<file path="src/rtl/alu_pkg.sv">
// Shared opcode encodings and FSM state type for the two-requester ALU arbiter.
package alu_pkg;

  typedef enum logic [1:0] {
    OP_ADD = 2'b00,
    OP_SUB = 2'b01,
    OP_AND = 2'b10,
    OP_OR  = 2'b11
  } alu_op_e;

  typedef enum logic {
    IDLE = 1'b0,
    RESP = 1'b1
  } state_e;

  localparam int OPS_DONE_W = 8;

endpackage

</file>
<file path="src/rtl/alu.sv">
// Combinational ALU: add/sub wrap modulo 2^WIDTH, plus bitwise AND/OR.
module alu
  import alu_pkg::*;
#(
  parameter int WIDTH = 4
) (
  input  logic [WIDTH-1:0] a,
  input  logic [WIDTH-1:0] b,
  input  logic [1:0]       sel,
  output logic [WIDTH-1:0] res
);

  always_comb begin
    res = '0;
    case (alu_op_e'(sel))
      OP_ADD:  res = a + b;
      OP_SUB:  res = a - b;
      OP_AND:  res = a & b;
      OP_OR:   res = a | b;
      default: res = '0;
    endcase
  end

endmodule

</file>
<file path="src/rtl/alu_arbiter.sv">
// Round-robin arbiter in front of a shared ALU; holds one result until the
// consumer takes it, then counts the completed response.
module alu_arbiter
  import alu_pkg::*;
#(
  parameter int WIDTH = 4
) (
  input  logic                  clk,
  input  logic                  reset,
  input  logic                  req0_valid,
  output logic                  req0_ready,
  input  logic [WIDTH-1:0]      req0_a,
  input  logic [WIDTH-1:0]      req0_b,
  input  logic [1:0]            req0_sel,
  input  logic                  req1_valid,
  output logic                  req1_ready,
  input  logic [WIDTH-1:0]      req1_a,
  input  logic [WIDTH-1:0]      req1_b,
  input  logic [1:0]            req1_sel,
  output logic                  rsp_valid,
  input  logic                  rsp_ready,
  output logic [WIDTH-1:0]      rsp_res,
  output logic                  rsp_id,
  output logic [OPS_DONE_W-1:0] ops_done
);

  state_e                  state_reg;
  logic                    ptr_reg;
  logic [WIDTH-1:0]        rsp_res_reg;
  logic                    rsp_id_reg;
  logic [OPS_DONE_W-1:0]   ops_done_reg;

  logic                    grant_valid;
  logic                    winner;
  logic [WIDTH-1:0]        mux_a;
  logic [WIDTH-1:0]        mux_b;
  logic [1:0]              mux_sel;
  logic [WIDTH-1:0]        alu_res;

  // Grant is purely combinational from this cycle's valids; nothing is
  // remembered about a requester that drops valid before being accepted.
  always_comb begin
    winner = 1'b0;
    if (req0_valid && req1_valid) begin
      winner = ptr_reg;
    end else if (req1_valid) begin
      winner = 1'b1;
    end
    grant_valid = (state_reg == IDLE) && (req0_valid || req1_valid) && !reset;
  end

  assign req0_ready = grant_valid && !winner;
  assign req1_ready = grant_valid &&  winner;

  assign mux_a   = winner ? req1_a   : req0_a;
  assign mux_b   = winner ? req1_b   : req0_b;
  assign mux_sel = winner ? req1_sel : req0_sel;

  alu #(
    .WIDTH (WIDTH)
  ) u_alu (
    .a   (mux_a),
    .b   (mux_b),
    .sel (mux_sel),
    .res (alu_res)
  );

  always_ff @(posedge clk) begin
    if (reset) begin
      state_reg    <= IDLE;
      ptr_reg      <= 1'b0;
      rsp_res_reg  <= '0;
      rsp_id_reg   <= 1'b0;
      ops_done_reg <= '0;
    end else begin
      case (state_reg)
        IDLE: begin
          if (grant_valid) begin
            rsp_res_reg <= alu_res;
            rsp_id_reg  <= winner;
            ptr_reg     <= ~winner;
            state_reg   <= RESP;
          end
        end
        RESP: begin
          // Returning to IDLE costs a cycle, so no accept overlaps this handshake.
          if (rsp_ready) begin
            ops_done_reg <= ops_done_reg + 1'b1;
            state_reg    <= IDLE;
          end
        end
        default: state_reg <= IDLE;
      endcase
    end
  end

  assign rsp_valid = (state_reg == RESP);
  assign rsp_res   = rsp_res_reg;
  assign rsp_id    = rsp_id_reg;
  assign ops_done  = ops_done_reg;

endmodule
</file>
<file path="config.mk">
export PLATFORM = asap7
export DESIGN_NAME = alu_arbiter
export DESIGN_NICKNAME = d
export VERILOG_FILES = /design/src/rtl/alu_pkg.sv /design/src/rtl/alu.sv /design/src/rtl/alu_arbiter.sv
export SDC_FILE = /design/constraint.sdc
export NUM_CORES = 1
export LEC_CHECK = 0
export BUFFER_PORTS_ARGS = -buffer_cell BUFx4_ASAP7_75t_R
export CAP_MARGIN = 20
export CORE_AREA = 1 1 12.7 7.1
export CORNER = BC
export CTS_CLUSTER_SIZE = 40
export DETAILED_ROUTE_END_ITERATION = 7
export DIE_AREA = 0 0 13.7 8.1
export PLACE_DENSITY = 0.47
export SLEW_MARGIN = 40
export SYNTH_ARGS = -nofsm -noshare
export SYNTH_HDL_FRONTEND = slang
export SYNTH_HIERARCHICAL = 1
export SYNTH_MINIMUM_KEEP_SIZE = 0
export SYNTH_SLANG_ARGS = --single-unit
</file>
<file path="constraint.sdc">
# times in ps, capacitances in fF
create_clock -name clk -period 715 [get_ports clk]
set_input_delay 107.25 -clock clk [delete_from_list [all_inputs] [get_ports clk]]
set_output_delay 107.25 -clock clk [all_outputs]
set_load 1 [all_outputs]
</file>
Word level (Yosys, flattened, before mapping)
Index checks and enable logic that the tools add are counted.

cells by class
  add/subtract/negate cells = 3
  equal/unequal tests = 3
  mux-type cells = 9
  bitwise logic cells = 4
  reduce and logical (&&, ||, !) cells = 11

operator list
  kind                                           number
  case mux 4 bit (4 select lines)                1
  adder 8 x 1 -> 8 bit, second input constant    1
  2-to-1 mux 4 bit                               2
  logical AND 1 bit                              5
  adder 4 bit                                    1
  AND 4 bit                                      1
  == test 2 bit, second input constant           2
  2-to-1 mux 1 bit                               4
  bitwise OR 4 bit                               1
  AND reduction 2 bit                            2
  subtractor 4 bit                               1
  == test 2 x 1 -> 1 bit, second input constant  1
  zero test 1 bit                                2
  zero test 2 bit                                1
  2-to-1 mux 2 bit                               1
  NOT 1 bit                                      2
  case mux 1 bit (2 select lines)                1
  logical OR 1 bit                               1

word-level totals
  flip-flop bits (word level) = 15
  input port bits = 25
  output and inout port bits = 16
  word-level logic and storage cells = 35

Depth between registers and ports, before layout
Gate-level depths: netlist (run 1).

  word-level depth = 5
  gate-level depth with buffers = 16

Hierarchy
The synthesis (run 1) kept the hierarchy.

by module, submodules not included
  module       instances  cells each  area an instance (um^2)
  alu_arbiter  1          105         12.218
  alu          1          40          4.316

Worst setup path before layout (run 1)
No wires, ideal clock.

  path kind = input to register
  from = input port req1_valid
  to = register rsp_res_reg[3], in the netlist rsp_res[3]
  library setup time = 10.1 ps
  arrival time = 386.6 ps
  data required time = 704.9 ps
  slack = 318.3 ps
  stages on the path = 16
  path buffers = 2
  cells stage by stage = INVx1 -> AOI21x1 -> BUFx2 -> AND2x2 -> AO21x1 -> BUFx6f -> INVx1 -> AO21x1 -> XOR2x2 -> FAx1 -> FAx1 -> INVx1 -> OA211x2 -> OA21x2 -> OA21x2 -> OA211x2

on the way
  longest elaborated chain between the ends = 5

ends and longest elaborated chain
  what                                                   RTL line                              source
  start: declaration                                     alu_arbiter.sv:15                     input logic req1_valid,
  2-to-1 mux 1 bit or logical AND 1 bit (tied branches)  alu_arbiter.sv:46, alu_arbiter.sv:44
  2-to-1 mux 1 bit *                                     alu_arbiter.sv:44                     if (req0_valid && req1_valid) begin
  2-to-1 mux 4 bit *                                     alu_arbiter.sv:56                     assign mux_b = winner ? req1_b : req0_b;
  named net mux_b[0]                                     alu_arbiter.sv:36                     logic [WIDTH-1:0] mux_b;
  subtractor 4 bit or adder 4 bit (tied branches)        alu.sv:17, alu.sv:16
  case mux 4 bit (4 select lines) *                      alu.sv:15                             case (alu_op_e'(sel))
  named net alu_res[3]                                   alu_arbiter.sv:38                     logic [WIDTH-1:0] alu_res;
  end signal: assignment                                 alu_arbiter.sv:79                     rsp_res_reg <= alu_res;
  end: declaration                                       alu_arbiter.sv:29                     logic [WIDTH-1:0] rsp_res_reg;

The timed path passes the listed nets; every way through them passes the cells marked *.
A chain may end at the register's enable or synchronous reset.

Worst setup path after layout (run 1)
  from = input port req1_valid
  to = register rsp_res_reg[3], in the netlist rsp_res[3]

on the way
  longest elaborated chain between the ends = 5

ends and longest elaborated chain
  what                                                   RTL line                              source
  2-to-1 mux 1 bit or logical AND 1 bit (tied branches)  alu_arbiter.sv:46, alu_arbiter.sv:44
  2-to-1 mux 1 bit *                                     alu_arbiter.sv:44
  2-to-1 mux 2 bit *                                     alu_arbiter.sv:57                     assign mux_sel = winner ? req1_sel : req0_sel;
  named net mux_sel[1]                                   alu_arbiter.sv:37                     logic [1:0] mux_sel;
  == test 2 bit, or another cell as far along            alu.sv:15
  case mux 4 bit (4 select lines) *                      alu.sv:15
  named net alu_res[3]                                   alu_arbiter.sv:38

Marks and branches as above.

==> results of run 1 <==
synthesized netlist by cell type (all sizes together):
cell | count | area share
AOI21 | 2 | 0.014
AO22 | 1 | 0.0079
NAND2 | 9 | 0.048
BUF | 8 | 0.053
OR3 | 6 | 0.034
XOR2 | 1 | 0.0097
AND3 | 6 | 0.032
AOI211 | 1 | 0.011
INV | 25 | 0.075
DFFHQN | 15 | 0.26
FA | 2 | 0.025
NOR3 | 1 | 0.0097
AND2 | 14 | 0.074
OA211 | 7 | 0.049
OR2 | 2 | 0.011
OAI22 | 1 | 0.0088
AND5 | 2 | 0.014
NOR2 | 7 | 0.037
XNOR2 | 5 | 0.049
OR5 | 1 | 0.0071
OA21 | 5 | 0.031
MAJ | 1 | 0.0079
OAI21 | 1 | 0.0071
AO21 | 21 | 0.11
AO221 | 1 | 0.0088
metrics by stage:
stage	utilization	hold slack [ps]	total power (uW)	instance area, sq um
final	0.3112	52.59	107.3	21.56
after detailed placement	0.3035	51.31	77.87	21.02
after global placement	0.3035	51.82	78.08	21.02
after floorplan	-	48.70	69.29	16.53
after global routing	0.3112	53.63	110.5	21.56
after CTS	0.3112	51.65	108.0	21.56
layer usage:
metal  part of all wire  wire, microns  vias up
M7                    0              0        -
M6                    0              0        0
M5                0.084             29        0
M4                0.086             30       29
M3                 0.33            116       67
M2                 0.49            170      645
M1                    -              -      543
final timing paths:
| kind | cells after the start | slack (ps) | start | end |
|---|---|---|---|---|
| worst max-delay path | 15 | 319 | req1_valid | rsp_res[3] |
| worst min-delay path | 2 | 53 | ops_done[4] | ops_done[4] |
| worst max register to register | 13 | 362 | ptr_reg | rsp_res[3] |
| worst min register to register | 2 | 53 | ops_done[4] | ops_done[4] |
cell type report:
cell class                      count  area [sq um]  share of cell area
Clock buffer                        4        0.5395             0.02502
Inverter                           25         1.239             0.05747
Multi-Input combinational cell     97         10.05              0.4659
Sequential cell                    15         4.374              0.2028
Tap cell                           44         1.283             0.05950
Timing Repair Buffer               40         4.082              0.1893
kinds of logic after synthesis:
logic type                 after synthesis  synth area share
xor gates and xnor gates                 6           0.05908
buffers and inverters                   33            0.1279
and+or+nand+nor                         48            0.2663
DFF                                     15            0.2646
AOI/OAI and AO/OA                       40            0.2496
adders and majority gates                3           0.03263
power groups by stage:
stage / Sequential (uW) / Combinational [uW] / Clock (uW)
5_1_grt: 36.6 / 42.0 / 31.9
6_report: 36.5 / 40.1 / 30.8
3_5_place_dp: 37.5 / 40.4 / 0
4_1_cts: 36.5 / 40.4 / 31.0
2_1_floorplan: 36.7 / 32.6 / 0
3_3_place_gp: 37.6 / 40.5 / 0
worst max-delay path: cells and delay by family:
family | cells | cell delay (ps)
buf+inv | 4 | 46
simple gates | 1 | 23
xor+xnor | 1 | 27
compound gates | 7 | 167
fa+ha+maj | 2 | 58
==> out/metrics.yaml, run 1 <==
status: "finished clean"
synthCells: 145
die_w_microns: 13.70
ant_nets: 0
worst_pin_slew_ps: 74.60
final_cell_count_no_fill: 225
setup_tns_ps: 0
grt.busiest_layer: "M2"
largest_reg_flops: 8
synthDistinctLibCells: 32
p_int_uw: 76.62
die_y_microns: 8.100
grt_max_degree: 15
netSwitchingFraction: 0.2856
grt_pass1_wl_microns: 543
gr-usage-m4: 0.02142
min_period_ps: 396.3
slowest_stage: "FAx1"
p_seq_frac: 0.340
worstSetupPathType: "input port to flop"
drv_cap: 0
crit_path_end_kind: "flop"
dr.pass1.iters: 2
core_area_sq_um: 69.28
fill_cells: 336
cts_buffers: 3
worstPathRequired_ps: 752
max_freq_mhz: 2523
crit_chain: "BUFx4 > INVx1 > AOI21x1 > AND2x2 > AO21x1 > INVx5 > AO21x1 > XOR2x2 > FAx1 > FAx1 > INVx1 > OA211x2 > OA21x2 > OA21x2 > OA211x2"
slew_headroom: 0.7669
use_m3: 0.04782
cts_tree: "done"
rsz0062_at_grt: "false"
grt-ovfl-total: 0
crit_fanout: 12
fin_nets: 209
pwr-share-clk: 0.287
syn_area_sq_um: 16.53
viasPerCell: 5.707
cts.path.max_buffers: 2
placed_cells: 221
final_common_cell: "BUFx4"
routabilityCongestion: 0.5222
arrival_ps: 433
grt_use_total: 0.03775
clkTransAtPathRegs_ps: 15
postRouteWirelength_microns: 347
yosys_warnings: 33
drcViolationCount: 0
p_leak_uw: 0.01383
first_iter_violations: 32
cts_htree_levels: 1
cts_hold_buffers: 0
layout_common_cells: "BUFx4 (43), INVx1 (22), AO21x1 (20)"
dieArea_sq_um: 111.0
grt_util_m2: 0.09943
io_pins: 41
postSynthAreaPerCell_sq_um: 0.1140
dp_slack_ps: 270.8
hp-class: "flop to flop"
ctsResizeCount: 0
finClkSkew_ps: 1.290
cp-start-kind: "input port"
slowest_delay_ps: 38
wl_per_cell_microns: 1.542
finalHoldViolCount: 0
synth-seq-area-share: 0.2646
syn_nets: 172
fin_ws_ps: 318.7
drv_slew: 0
antenna_cells: 0
numClockSinks: 15
clk_latency_ps: 38
fin_crit_sh: 0.5542
postCtsSetupBuffers: 0
synth_seq_cells: 15
vias: 1284
cts-root-buf: "BUFx4"
synthToLayoutAreaGrowth_pct: 30.42
peakVddDrop_v: 0.0009977
rows: 22
drive_above_1_share: 0.4586
dp_hpwl_microns: 291.2
switchingPower_uw: 30.64
start_util: 0.2386
p_comb_frac: 0.373
p_per_area_nw_per_um2: 4974
setup_violations: 0
portBuffers: 40
grt_pass1_vias: 1197
Power figures use the tool's default switching activity.
==> inputs of run 2 (changes only) <==
- clock period: 715 -> 380 ps (I/O delays scaled with it)
==> run 2 against run 1 <==
Net effect: wire length grew 0.58%; via count grew 3.1%; largest cell class unchanged; total power grew 75%; worst setup slack lost 260 ps; critical endpoint unchanged; sequential power grew 88%; design area grew 1.3%; non-clock buffer count grew 5.
==> out/metrics.yaml, run 2 (synthesized netlist as in run 1, its figures left out) <==
finalHoldViolCount: 0  # unchanged
cts_tree: "done"
start_util: 0.2386  # unchanged
cts.path.max_buffers: 2  # unchanged
ant_nets: 0  # unchanged
cts_buffers: 3  # unchanged
fin_ws_ps: 59.95  # -258.8 ps
crit_fanout: 6  # -6
rsz0062_at_grt: "false"
die_w_microns: 13.70  # unchanged
fill_cells: 337  # +0.30%
r2r_setup_slack_ps: 60  # -302 ps
final_common_cell: "BUFx4"
min_period_ps: 320.1
worstSetupPathType: "flop to flop"
rows: 22  # unchanged
regToRegEndpoint: "rsp_res[3]"
peakVddDrop_v: 0.002084  # +110%
rr_worst_depth: 13  # unchanged
largest_reg_flops: 8  # unchanged
cts_hold_buffers: 0  # unchanged
hold_start: "reset"
crit_path_end_kind: "flop"
p_leak_uw: 0.01399  # +1.1%
min_to: "rsp_valid"
postRouteWirelength_microns: 349  # +0.58%
grt_pass1_vias: 1255  # +4.8%
ctsResizeCount: 0  # unchanged
hp-class: "input port to flop"
dr.pass1.iters: 3  # +1
io_pins: 41  # unchanged
portBuffers: 40  # unchanged
clkTransAtPathRegs_ps: 14  # about the same
status: "finished clean"
drive_above_1_share: 0.4731  # +0.01455
grt_max_degree: 15  # unchanged
numClockSinks: 15  # unchanged
clk_latency_ps: 37  # about the same
post-route-util: 0.3152  # +0.003999
routabilityCongestion: 0.5152  # -1.3%
cts_htree_levels: 1  # unchanged
slew_headroom: 0.7633  # -0.003582
dp_slack_ps: 22.01  # -248.8 ps
synthToLayoutAreaGrowth_pct: 32.10
worst_pin_slew_ps: 75.74  # +1.146 ps
cts-root-buf: "BUFx4"
rr_startpoint: "ptr_reg"
worstPathRequired_ps: 416  # -336 ps
dp_hpwl_microns: 297.7  # +2.2%
grt-ovfl-total: 0  # unchanged
drv_cap: 0  # unchanged
setup_violations: 0  # unchanged
fin_crit_sh: 0.8422
finClkSkew_ps: 1.481  # +0.1911 ps
fin_nets: 214  # +2.4%
hold_depth: 2  # unchanged
setup_tns_ps: 0  # unchanged
grt_pass1_wl_microns: 569  # +4.8%
cp-start-kind: "flop"
dieArea_sq_um: 111.0  # unchanged
core_area_sq_um: 69.28  # unchanged
first_iter_violations: 22  # -31%
die_y_microns: 8.100  # unchanged
drv_slew: 0  # unchanged
arrival_ps: 356  # -77 ps
viasPerCell: 5.757  # +0.87%
wl_per_cell_microns: 1.517  # -1.6%
vias: 1324  # +3.1%
max_freq_mhz: 3124
p_per_area_nw_per_um2: 8582  # +73%
layout_common_cells: "BUFx4 (43), INVx1 (22), AO21x1 (20)"
grt_use_total: 0.03883  # +0.001077
antenna_cells: 0  # unchanged
postCtsSetupBuffers: 0  # unchanged
drcViolationCount: 0  # unchanged
[run 2: cell count changes in the layout (fill, tap and decap cells not counted)]
cell,previous run,this run
BUFx12,1,0
BUFx2,0,1
BUFx3,0,5
[run 2: metal layers]
layer	up-vias	wire, microns	global-route usage
M3	75	125	0.05574
M7	-	0	0
M4	29	33	0.02072
M1	552	-	-
M6	0	0	0
M2	668	165	0.09914
M5	0	24	0.01722
[run 2: final cells by class]
cell class	instances	area, sq um	share of cell area
flip-flops and latches	15	4.374	0.2003
well taps	44	1.283	0.05875
repair buffers	45	4.520	0.2069
clock buffers	4	0.3791	0.01736
inverters	25	1.239	0.05674
multi-input cells	97	10.05	0.4599
[run 2: how the worst max path moves through the flow]
stage / startpoint / end / slack [ps] / cells past startpoint
final: ptr_reg / rsp_res[3] / 60 / 13
after global routing: ptr_reg / rsp_res[3] / 50 / 13
after CTS: ptr_reg / rsp_res[3] / 61 / 13
after detailed placement: req1_valid / rsp_res[3] / 22 / 15
after global placement: req1_valid / rsp_res[3] / 25 / 15
after floorplan: req1_valid / rsp_res[3] / 34 / 16
[run 2: stage by stage]
stage / power (uW) / cells / cell area (sq um) / hold WS [ps]
final: 187.4 / 230 / 21.84 / 33.56
after global routing: 194.5 / 230 / 21.84 / 33.68
after detailed placement: 149.0 / 226 / 21.46 / 51.30
after floorplan: 130.4 / 145 / 16.53 / 48.70
after global placement: 149.3 / 226 / 21.46 / 51.59
after CTS: 189.4 / 230 / 21.84 / 33.36
[run 2: power breakdown]
part / leakage, uW / internal [uW] / switching, uW
registers: 0.00244 / 64.5 / 4.20
logic: 0.0113 / 45.1 / 32.6
clock network: 0.000272 / 22.3 / 18.7
total: 0.0140 / 132 / 55.6
[run 2: worst max-delay path, stage by stage, from the launching register on]
cell and delay [ps]:
DFFHQNx1 49, AOI21x1 22, AND2x2 20, AO21x1 24, INVx5 9, AO21x1 15, XOR2x2 27, FAx1 21
FAx1 37, NOR2x1 15, AO22x1 21, AO221x1 22, OA21x2 13, OA211x2 21
